===== src/rtl/adder_sched.sv =====
// Shared-adder scheduler: round-robin arbitration of NREQ requesters onto one
// ripple-carry adder, with two-beat wide adds that lock the adder to one owner.

module thirtytwo_bit_adder (
    input  logic [31:0] a,
    input  logic [31:0] b,
    input  logic        cin,
    output logic [31:0] sum,
    output logic        cout
);
    logic c;

    always_comb begin
        // NOTE: every variable written in always_comb gets a default first, so no path can infer a latch.
        c   = cin;
        sum = '0;
        for (int i = 0; i < 32; i++) begin
            sum[i] = a[i] ^ b[i] ^ c;
            c      = (a[i] & b[i]) | (c & (a[i] ^ b[i]));
        end
        cout = c;
    end
endmodule

module adder_sched #(
    parameter int NREQ = 3,
    parameter int W    = 32
) (
    input  logic              clk,
    input  logic              rst,
    input  logic [NREQ-1:0]   req_valid,
    output logic [NREQ-1:0]   req_ready,
    input  logic [NREQ*W-1:0] req_a,
    input  logic [NREQ*W-1:0] req_b,
    input  logic [NREQ-1:0]   req_cin,
    input  logic [NREQ-1:0]   req_wide,
    output logic              rsp_valid,
    input  logic              rsp_ready,
    output logic [1:0]        rsp_id,
    output logic [W-1:0]      rsp_sum,
    output logic              rsp_cout,
    output logic              rsp_last
);
    localparam int IW = 2;
    localparam logic [0:0] ST_ARB  = 1'b0;
    localparam logic [0:0] ST_LOCK = 1'b1;

    logic [0:0]   state_q, state_d;
    logic [IW-1:0] ptr_q, ptr_d;
    logic [IW-1:0] owner_q, owner_d;
    logic         carry_q, carry_d;
    logic         rsp_valid_q, rsp_valid_d;
    logic [IW-1:0] rsp_id_q, rsp_id_d;
    logic [W-1:0] rsp_sum_q, rsp_sum_d;
    logic         rsp_cout_q, rsp_cout_d;
    logic         rsp_last_q, rsp_last_d;

    logic          slot_free;
    logic          grant_any;
    logic [IW-1:0] grant_idx;
    logic [IW-1:0] idx;
    logic          accept;
    logic [W-1:0]  a_mux, b_mux;
    logic          cin_mux;
    logic [W-1:0]  add_sum;
    logic          add_cout;

    assign slot_free = !rsp_valid_q || rsp_ready;

    // Grant depends only on control state and valids, never on operands.
    always_comb begin
        grant_any = 1'b0;
        grant_idx = '0;
        idx       = '0;
        if (state_q == ST_LOCK) begin
            grant_idx = owner_q;
            grant_any = req_valid[owner_q];
        end else begin
            for (int k = 1; k <= NREQ; k++) begin
                idx = IW'((int'(ptr_q) + k) % NREQ);
                if (!grant_any && req_valid[idx]) begin
                    grant_any = 1'b1;
                    grant_idx = idx;
                end
            end
        end
    end

    assign accept = grant_any && slot_free && !rst;

    always_comb begin
        req_ready = '0;
        if (accept) req_ready[grant_idx] = 1'b1;
    end

    always_comb begin
        a_mux   = '0;
        b_mux   = '0;
        cin_mux = 1'b0;
        for (int i = 0; i < NREQ; i++) begin
            if (grant_idx == IW'(i)) begin
                a_mux   = req_a[i*W +: W];
                b_mux   = req_b[i*W +: W];
                cin_mux = req_cin[i];
            end
        end
        // The high beat of a wide add continues the low beat's carry.
        if (state_q == ST_LOCK) cin_mux = carry_q;
    end

    thirtytwo_bit_adder u_adder (
        .a    (a_mux),
        .b    (b_mux),
        .cin  (cin_mux),
        .sum  (add_sum),
        .cout (add_cout)
    );

    always_comb begin
        state_d     = state_q;
        ptr_d       = ptr_q;
        owner_d     = owner_q;
        carry_d     = carry_q;
        rsp_valid_d = rsp_valid_q;
        rsp_id_d    = rsp_id_q;
        rsp_sum_d   = rsp_sum_q;
        rsp_cout_d  = rsp_cout_q;
        rsp_last_d  = rsp_last_q;

        if (accept) begin
            rsp_valid_d = 1'b1;
            rsp_id_d    = grant_idx;
            rsp_sum_d   = add_sum;
            rsp_cout_d  = add_cout;
            rsp_last_d  = !((state_q == ST_ARB) && req_wide[grant_idx]);
            if (state_q == ST_LOCK) begin
                ptr_d   = owner_q;
                state_d = ST_ARB;
            end else if (req_wide[grant_idx]) begin
                owner_d = grant_idx;
                carry_d = add_cout;
                state_d = ST_LOCK;
            end else begin
                ptr_d = grant_idx;
            end
        end else if (rsp_ready) begin
            rsp_valid_d = 1'b0;
        end
    end

    always_ff @(posedge clk) begin
        // NOTE: sequential state uses non-blocking assignments only, so every flop samples pre-edge values.
        if (rst) begin
            state_q     <= ST_ARB;
            ptr_q       <= IW'(NREQ - 1);
            owner_q     <= '0;
            carry_q     <= 1'b0;
            rsp_valid_q <= 1'b0;
            rsp_id_q    <= '0;
            rsp_sum_q   <= '0;
            rsp_cout_q  <= 1'b0;
            rsp_last_q  <= 1'b0;
        end else begin
            state_q     <= state_d;
            ptr_q       <= ptr_d;
            owner_q     <= owner_d;
            carry_q     <= carry_d;
            rsp_valid_q <= rsp_valid_d;
            rsp_id_q    <= rsp_id_d;
            rsp_sum_q   <= rsp_sum_d;
            rsp_cout_q  <= rsp_cout_d;
            rsp_last_q  <= rsp_last_d;
        end
    end

    assign rsp_valid = rsp_valid_q;
    assign rsp_id    = rsp_id_q;
    assign rsp_sum   = rsp_sum_q;
    assign rsp_cout  = rsp_cout_q;
    assign rsp_last  = rsp_last_q;
endmodule


===== config.mk =====
export PLATFORM = asap7
export DESIGN_NAME = adder_sched
export DESIGN_NICKNAME = d
export VERILOG_FILES = /design/src/rtl/adder_sched.sv
export SDC_FILE = /design/constraint.sdc
export NUM_CORES = 1
export LEC_CHECK = 0
export BUFFER_PORTS_ARGS = -buffer_cell BUFx2_ASAP7_75t_R
export CORE_MARGIN = 1.2
export CORE_UTILIZATION = 38
export CORNER = TC
export CTS_BUF_LIST = BUFx16f_ASAP7_75t_R
export CTS_CLUSTER_DIAMETER = 15
export DETAILED_ROUTE_END_ITERATION = 16
export GPL_TIMING_DRIVEN = 0
export PLACE_DENSITY_LB_ADDON = 0.08
export SLEW_MARGIN = 20
export SYNTH_ARGS = -nofsm -noshare
export SYNTH_HDL_FRONTEND = slang
export SYNTH_SLANG_ARGS = --single-unit

===== constraint.sdc =====
# times in ps, capacitances in fF
create_clock -name clk -period 2320 [get_ports clk]
set_input_delay 464 -clock clk [delete_from_list [all_inputs] [get_ports clk]]
set_output_delay 464 -clock clk [all_outputs]
set_load 1 [all_outputs]

==> results.json, run 1 <==
{
  "cts_setup_buffers": 0,
  "io_pins": 244,
  "crit_required_ps": 2347,
  "wl_um": 1830,
  "tns_ps": 0,
  "rsz0062_at_grt": "no",
  "fmax_mhz": 480,
  "die_y_um": 15.0,
  "grt_pass1_vias": 5800,
  "swShare_pct": 38.2,
  "slowest_delay_ps": 60,
  "synthDistinctLibCells": 31,
  "cts_htree_levels": 2,
  "drive_gt1_share_pct": 56.8,
  "finalCriticalPeriod_ps": 2082,
  "grt_max_degree": 13,
  "via_per_inst": 6.50,
  "wl_m4_um": 162,
  "core.rowCount": 46,
  "cp_slowest_cell": "FAx1",
  "cp_common_cell": "FAx1",
  "status": "finished clean",
  "vias": 5609,
  "hold_violations": 0,
  "crit_path_start_kind": "primary input",
  "path_max_fanout": 10,
  "io_buffers": 242,
  "syn_inst": 521,
  "grt_usage_pct": 9.75,
  "antenna_cells": 0,
  "cts_tree": "done",
  "clkPwrFrac_pct": 16.6,
  "final_common_cell": "BUFx2",
  "layout_common_cells": "BUFx2 (267), INVx1 (81), AND2x2 (71)",
  "power_switching_mw": 0.0552,
  "p_int_mw": 0.0894,
  "drtIter0Drc": 134,
  "routedWlPerCell_um": 2.12,
  "die-area_um2": 226,
  "clockBufferDepth": 2,
  "area_delta_synth_final_pct": 36.4,
  "grt.overflow.total": 0,
  "hold_buffers": 0,
  "cts_resized": 0,
  "final_cell_area_um2": 82.7,
  "finClkSkew_ps": 2.13,
  "core-area_um2": 156,
  "gp_congestion": 0.604,
  "dpl-instance-area_um2": 80.9,
  "drc": 0,
  "tightestPinTransition_ps": 78.6,
  "async_flop_share_pct": 0,
  "drt_pass1_iterations": 4,
  "setup_violations": 0,
  "netlist_area_um2": 60.6,
  "combPwrFrac_pct": 61.7,
  "grt_first_pass_wirelength_um": 2830,
  "numCtsBuffers": 5,
  "irDropWorstVdd_mv": 0.471,
  "arrival_ps": 2110,
  "ant_nets": 0,
  "post-route-util_pct": 52.9,
  "total_power_mw": 0.145,
  "end_kind": "register",
  "fin_crit_sh_pct": 89.7,
  "min_path_type": "register to register",
  "m3_length_um": 786,
  "avgSynthCellArea_um2": 0.116,
  "cts_sinks": 43,
  "fp.dieW_um": 15.0,
  "drt-m2-wl_um": 664,
  "relSlewSlack_pct": 75.4,
  "seq_power_share_pct": 21.7,
  "register_area_um2": 12.5,
  "critical_path_class": "primary input to register",
  "worstSkewPairLatency_ps": 41,
  "max-cap-violations": 0,
  "start_util_pct": 38.8,
  "fillers": 902,
  "power_density_mw_per_mm2": 1750,
  "dp_hpwl_um": 1560,
  "p_leak_nw": 65.0,
  "clkTransAtPathRegs_ps": 11,
  "multi_input_area_um2": 41.1,
  "synthFlopType": "DFFHQNx1",
  "synth_sequential_area_ratio_pct": 20.7,
  "final_nets": 1006,
  "synth_fp_nets": 757,
  "root_buffer": "BUFx16f",
  "synth_warnings": 1,
  "top_layer": "M5",
  "drv_slew": 0,
  "ys_seq_elements": 43
}
==> cell usage after synthesis (all sizes together) (4+ instances only) <==
cell	instances	area, µm²
INV	79	3.46
AND2	71	6.21
AO21	68	5.95
AO22	64	8.81
DFFHQN	43	12.5
BUF	42	3.54
NAND2	39	3.41
OA211	36	4.20
FA	32	6.53
NOR2	9	0.846
AOI221	5	1.02
OR3	5	0.437
AND3	4	0.350
OA21	4	0.408
==> kinds of logic (layout without fill, tap and decap cells) <==
family | after synthesis | after routing | share of synthesized area [%]
AOI/OAI and AO/OA | 190 | 190 | 37.2
and+or+nand+nor | 135 | 135 | 19.8
adders and majority gates | 32 | 32 | 10.8
buffers and inverters | 121 | 371 | 11.5
DFF | 43 | 43 | 20.7
==> per-stage QoR <==
stage          setup slack, ps  hold WS (ps)  std cells
2_1_floorplan              309          51.4        521
3_3_place_gp               171          53.3        855
3_5_place_dp               168          52.9        855
4_1_cts                    212          53.6        863
5_1_grt                    110          55.0        863
6_report                   238          53.4        863
==> critical path: cells and delay by family <==
| family | cells | cell delay, ps |
|---|---|---|
| adders and majority gates | 32 | 792 |
| buffers and inverters | 34 | 635 |
| and+or+nand+nor | 3 | 84 |
| AOI/OAI and AO/OA | 4 | 125 |
==> power groups by stage <==
stage          combinational [mW]  sequential, mW  clock (mW)
2_1_floorplan              0.0729          0.0317           0
3_3_place_gp               0.0895          0.0320           0
3_5_place_dp               0.0899          0.0320           0
4_1_cts                    0.0903          0.0315      0.0243
5_1_grt                    0.0948          0.0317      0.0250
6_report                   0.0892          0.0315      0.0240
==> routing by layer <==
layer / vias up / global-route usage, %
M1: 2205 / -
M2: 2839 / 20.6
M3: 391 / 18.0
M4: 174 / 3.05
M5: 0 / 6.41
M6: 0 / 0
M7: - / 0
==> state kept, by name, indices dropped and copies added (netlist names) <==
| name | count |
|---|---|
| rsp_last | 1 |
| state_q | 1 |
| carry_q | 1 |
| owner_q | 2 |
| rsp_cout | 1 |
| rsp_sum | 32 |
| ptr_q | 2 |
| rsp_id | 2 |
| rsp_valid | 1 |
==> final timing paths <==
| path | depth (start not counted) | start | slack, ps | to |
|---|---|---|---|---|
| worst max-delay path | 73 | req_valid[1] | 238 | rsp_sum[31] |
| worst min-delay path | 1 | rsp_id[1] | 53 | rsp_id[1] |
| worst max register to register | 72 | ptr_q[0] | 603 | rsp_sum[31] |
| worst min register to register | 1 | rsp_id[1] | 53 | rsp_id[1] |
==> area by class of cell <==
class,count,area share (%)
Multi-Input combinational cell,357,49.7
Timing Repair Buffer,242,21.3
Sequential cell,43,15.2
Buffer,42,4.29
Inverter,79,4.18
Tap cell,92,3.25
Clock buffer,5,1.94
Clock inverter,3,0.176
Power figures use the tool's default switching activity.
==> run 2: changes to the inputs <==
--- a/config.mk
+++ b/config.mk
@@ -5,11 +5,12 @@
 export SDC_FILE = /design/constraint.sdc
 export NUM_CORES = 1
 export LEC_CHECK = 0
+export ABC_CLOCK_PERIOD_IN_PS = 2320
 export BUFFER_PORTS_ARGS = -buffer_cell BUFx2_ASAP7_75t_R
 export CORE_MARGIN = 1.2
-export CORE_UTILIZATION = 38
+export CORE_UTILIZATION = 32
 export CORNER = TC
-export CTS_BUF_LIST = BUFx16f_ASAP7_75t_R
+export CTS_BUF_LIST = BUFx4_ASAP7_75t_R BUFx8_ASAP7_75t_R BUFx16f_ASAP7_75t_R
 export CTS_CLUSTER_DIAMETER = 15
 export DETAILED_ROUTE_END_ITERATION = 16
 export GPL_TIMING_DRIVEN = 0
==> run 2 against run 1 <==
Effect of this change: flip-flop and latch count stayed put; fmax is 0.85% higher; clock power shrank 47%; cell count grew 0.81%; global-route usage down 1.2 points; worst hold slack worse by 0.32 ps; largest power group unchanged.
==> results.json, run 2 (same netlist as run 1, synthesis figures left out) <==
{
  "rsz0062_at_grt": "no",
  "m3_length_um": 810,
  "cts_resized": 0,
  "drive_gt1_share_pct": 57.0,
  "min_path_type": "register to register",
  "regToRegSetupSlack_ps": 601,
  "io_buffers": 242,
  "grt_first_pass_wirelength_um": 2870,
  "cts_sinks": 43,
  "tns_ps": 0,
  "final_common_cell": "BUFx2",
  "cts_tree": "done",
  "arrival_ps": 2111,
  "crit_required_ps": 2366,
  "p_leak_nw": 63.3,
  "cp_common_cell": "FAx1",
  "finClkSkew_ps": 2.94,
  "worstHoldStart": "rsp_id[1]",
  "hold_buffers": 0,
  "worst_hold_slack_ps": 53.1,
  "final_nets": 1006,
  "cp_slowest_cell": "FAx1",
  "swShare_pct": 40.4,
  "gp_congestion": 0.577,
  "final_cell_area_um2": 81.9,
  "drt-m2-wl_um": 690,
  "clockBufferDepth": 2,
  "drc": 0,
  "setup_violations": 0,
  "max-cap-violations": 0,
  "fin_crit_sh_pct": 89.0,
  "wl_m4_um": 148,
  "relSlewSlack_pct": 75.4,
  "total_power_mw": 0.133,
  "seq_power_share_pct": 23.3,
  "p_int_mw": 0.0793,
  "ant_nets": 0,
  "cts_htree_levels": 2,
  "drt_pass1_iterations": 3,
  "drtIter0Drc": 122,
  "numCtsBuffers": 5,
  "grt_pass1_vias": 5878,
  "slowest_delay_ps": 63,
  "io_pins": 244,
  "critical_path_class": "primary input to register",
  "drv_slew": 0,
  "dpl-instance-area_um2": 81.2,
  "finalCriticalPeriod_ps": 2064,
  "timing.rr.start": "ptr_q[0]",
  "setup.worst_path.start": "req_valid[1]",
  "vias": 5603,
  "path_max_fanout": 10,
  "worstSkewPairLatency_ps": 57,
  "irDropWorstVdd_mv": 0.327,
  "crit_path_start_kind": "primary input",
  "via_per_inst": 6.44,
  "area_delta_synth_final_pct": 35.2,
  "die-area_um2": 261,
  "fmax_mhz": 484,
  "power_density_mw_per_mm2": 1630,
  "grt.overflow.total": 0,
  "power_switching_mw": 0.0538,
  "grt_max_degree": 13,
  "post-route-util_pct": 44.2,
  "antenna_cells": 0,
  "hold_violations": 0,
  "wl_um": 1890,
  "largest_reg_flops": 32,
  "fp.dieW_um": 16.2,
  "dp_hpwl_um": 1620,
  "root_buffer": "BUFx4",
  "clkTransAtPathRegs_ps": 25,
  "die_y_um": 16.2,
  "end_kind": "register",
  "combPwrFrac_pct": 67.1,
  "tightestPinTransition_ps": 78.8,
  "grt_usage_pct": 8.59,
  "core-area_um2": 185,
  "start_util_pct": 32.7,
  "layout_common_cells": "BUFx2 (267), INVx1 (79), AND2x2 (71)",
  "cts_setup_buffers": 0,
  "clkPwrFrac_pct": 9.6,
  "core.rowCount": 50,
  "fillers": 1080,
  "routedWlPerCell_um": 2.17,
  "status": "finished clean"
}
## run 2: worst max-delay path, delay by kind of cell
family | cells | cell delay [ps]
AOI/OAI and AO/OA | 4 | 126
and+or+nand+nor | 3 | 85
buffers and inverters | 34 | 634
adders and majority gates | 32 | 793
## run 2: layer usage
metal	up-vias	share of wire [%]	GRT usage (%)
M7	-	0	0
M6	0	0	0
M5	0	13	5.85
M4	178	7.8	2.61
M3	334	43	15.8
M2	2886	37	18.1
M1	2205	-	-
## run 2: worst paths after layout
check / to / depth (start not counted)
max: rsp_sum[31] / 73
min: rsp_id[1] / 1
max reg2reg: rsp_sum[31] / 72
min reg2reg: rsp_id[1] / 1
## run 2: through the flow
stage	instances	setup WS (ps)
global placement	863	165
detailed placement	863	171
CTS	870	232
floorplan	521	309
finish	870	256
global route	870	120
## run 2: final cells by class
cell class	count	area, µm²	share of cell area [%]
buffer	42	3.54	4.33
inverter	79	3.46	4.22
tap	100	2.92	3.56
sequential	43	12.5	15.3
clock inverter	1	0.0583	0.0712
clock buffer	6	0.685	0.837
multi-input combinational	357	41.1	50.1
timing repair buffer	242	17.6	21.5
## run 2: power by group through the flow
stage	combinational [mW]	sequential (mW)	clock (mW)
floorplan	0.0729	0.0317	0
global placement	0.0900	0.0320	0
detailed placement	0.0902	0.0320	0
CTS	0.0904	0.0310	0.0130
global route	0.0950	0.0312	0.0136
finish	0.0894	0.0310	0.0127
==> run 3: changes to the inputs <==
--- a/config.mk
+++ b/config.mk
@@ -5,6 +5,7 @@
 export SDC_FILE = /design/constraint.sdc
 export NUM_CORES = 1
 export LEC_CHECK = 0
+export ABC_AREA = 1
 export ABC_CLOCK_PERIOD_IN_PS = 2320
 export BUFFER_PORTS_ARGS = -buffer_cell BUFx2_ASAP7_75t_R
 export CORE_MARGIN = 1.2
@@ -13,7 +14,7 @@
 export CTS_BUF_LIST = BUFx4_ASAP7_75t_R BUFx8_ASAP7_75t_R BUFx16f_ASAP7_75t_R
 export CTS_CLUSTER_DIAMETER = 15
 export DETAILED_ROUTE_END_ITERATION = 16
-export GPL_TIMING_DRIVEN = 0
+export GPL_TIMING_DRIVEN = 1
 export PLACE_DENSITY_LB_ADDON = 0.08
 export SLEW_MARGIN = 20
 export SYNTH_ARGS = -nofsm -noshare
==> run 3 against run 2 <==
Effect of this change: cell count is the same; highest routed layer unchanged; non-clock buffer count is 36 lower; largest cell class unchanged; sequential share of layout area increased by 0.20 points; critical endpoint is now carry_q; worst hold slack improved by 11 ps.
==> results.json, run 3 <==
{
  "hold_violations": 0,
  "crit_path_start_kind": "primary input",
  "post-route-util_pct": 42.1,
  "largest_reg_flops": 32,
  "gp_congestion": 0.573,
  "synth_sequential_area_ratio_pct": 20.0,
  "yosysTopAreaCellShare_pct": 20.0,
  "antenna_cells": 0,
  "hold_buffers": 0,
  "final_common_cell": "BUFx2",
  "synth_warnings": 1,
  "drive_gt1_share_pct": 43.8,
  "grt.overflow.total": 0,
  "setup_violations": 0,
  "routedWlPerCell_um": 2.07,
  "tightestPinTransition_ps": 225,
  "core.rowCount": 51,
  "final_nets": 1003,
  "min_path_type": "register to register",
  "fillers": 1055,
  "cts_resized": 0,
  "worstSkewPairLatency_ps": 59,
  "finClkSkew_ps": 3.73,
  "synthFlopType": "DFFHQNx1",
  "core-area_um2": 192,
  "dp_hpwl_um": 1490,
  "cts_sinks": 43,
  "grt_usage_pct": 8.24,
  "die-area_um2": 269,
  "vias": 5481,
  "cp_common_cell": "INVx1",
  "netlist_top_cells_area": "DFFHQNx1 (20%), AO21x1 (14%), AO22x1 (14%), FAx1 (10%), AND2x2 (9.5%)",
  "synth_fp_nets": 790,
  "critical_path_class": "primary input to register",
  "drc": 0,
  "ys_seq_elements": 43,
  "finalCriticalPeriod_ps": 2096,
  "end_kind": "register",
  "slowest_delay_ps": 71,
  "via_per_inst": 6.30,
  "netlist_area_um2": 62.7,
  "rsz0062_at_grt": "no",
  "ant_nets": 0,
  "cp_slowest_cell": "NOR2x2",
  "synth_most_common_cell": "AO21x1",
  "async_flop_share_pct": 0,
  "pre_cts_ws_ps": 147,
  "io_pins": 244,
  "synthDistinctLibCells": 29,
  "relSlewSlack_pct": 29.8,
  "arrival_ps": 2147,
  "root_buffer": "BUFx4",
  "fp.dieW_um": 16.4,
  "numCtsBuffers": 5,
  "holdPathStages": 2,
  "grt_pass1_vias": 5896,
  "grt_max_degree": 64,
  "finalNonFillerCells": 870,
  "cts_setup_buffers": 0,
  "clkTransAtPathRegs_ps": 27,
  "post-place-cells": 862,
  "yosys.area.top_type": "DFFHQNx1",
  "layout_common_cells": "BUFx2 (243), AO21x1 (98), INVx1 (89)",
  "io_buffers": 243,
  "start_util_pct": 32.7,
  "area_delta_synth_final_pct": 28.9,
  "fmax_mhz": 477,
  "die_y_um": 16.4,
  "status": "finished clean",
  "path_max_fanout": 34,
  "cts_htree_levels": 2,
  "drt_pass1_iterations": 4,
  "drv_slew": 0,
  "max-cap-violations": 0,
  "crit_required_ps": 2372,
  "fin_ws_ps": 224,
  "fin_crit_sh_pct": 90.3,
  "wl_um": 1800,
  "drtIter0Drc": 78,
  "clockBufferDepth": 2,
  "grt_first_pass_wirelength_um": 2840,
  "syn_inst": 554,
  "cts_tree": "done",
  "reg2reg_depth": 76,
  "tns_ps": 0,
  "synth_commonest_cells": "AO21x1 (98), INVx1 (90), AND2x2 (68)",
  "avgSynthCellArea_um2": 0.113
}
run 3: cell count changes after synthesis, sizes merged, moves of 7 or more:
cell / before / now
AO21: 68 / 98
NAND3: 1 / 8
OAI21: 1 / 11
OA211: 36 / 1
NAND2: 39 / 16
AOI21: 2 / 44
NOR2: 9 / 17
INV: 79 / 94
run 3: logic make-up after synthesis:
family,share of synthesized area (%)
buffers and inverters,12.8
AOI/OAI and AO/OA,39.0
DFF,20.0
and+or+nand+nor,17.8
adders and majority gates,10.4
run 3: area by class of cell:
class	count	area (µm²)	share of cell area, %
inverter	94	4.27	5.28
tap	102	2.97	3.68
timing repair buffer	248	18.2	22.4
clock buffer	5	0.510	0.631
clock inverter	3	0.233	0.288
multi-input combinational	375	42.2	52.2
sequential	43	12.5	15.5
run 3: per-stage QoR:
| stage | cell area (µm²) | hold slack, ps |
|---|---|---|
| 2_1_floorplan | 62.7 | 62.1 |
| 3_3_place_gp | 80.1 | 64.2 |
| 3_5_place_dp | 80.1 | 65.0 |
| 4_1_cts | 80.9 | 64.7 |
| 5_1_grt | 80.9 | 67.3 |
| 6_report | 80.9 | 63.8 |
run 3: per-layer routing:
metal | up-vias | share of wire (%) | GRT usage [%] | wire length [µm]
M7 | - | 0 | 0 | 0
M6 | 0 | 0 | 0 | 0
M5 | 0 | 10 | 4.56 | 180
M4 | 144 | 11 | 4.28 | 199
M3 | 333 | 43 | 15.5 | 775
M2 | 2797 | 36 | 16.3 | 648
M1 | 2207 | - | - | -
run 3: critical path: cells and delay by family:
kind	cells	cell delay, ps
AO/OA/AOI/OAI	5	143
adder cells (fa/ha/maj)	32	747
buffers and inverters	34	618
AND/OR/NAND/NOR	6	168
run 3: path summary, 6_finish.rpt:
check          startpoint   endpoint  slack, ps
max          req_valid[0]    carry_q        224
min             rsp_id[1]  rsp_id[1]         64
max reg2reg      ptr_q[0]    carry_q        532
min reg2reg     rsp_id[1]  rsp_id[1]         64
Power of run 3 is left out: the tool's default activity adds up to more than one toggle a clock period on the data nets, which glitch-free logic cannot reach.
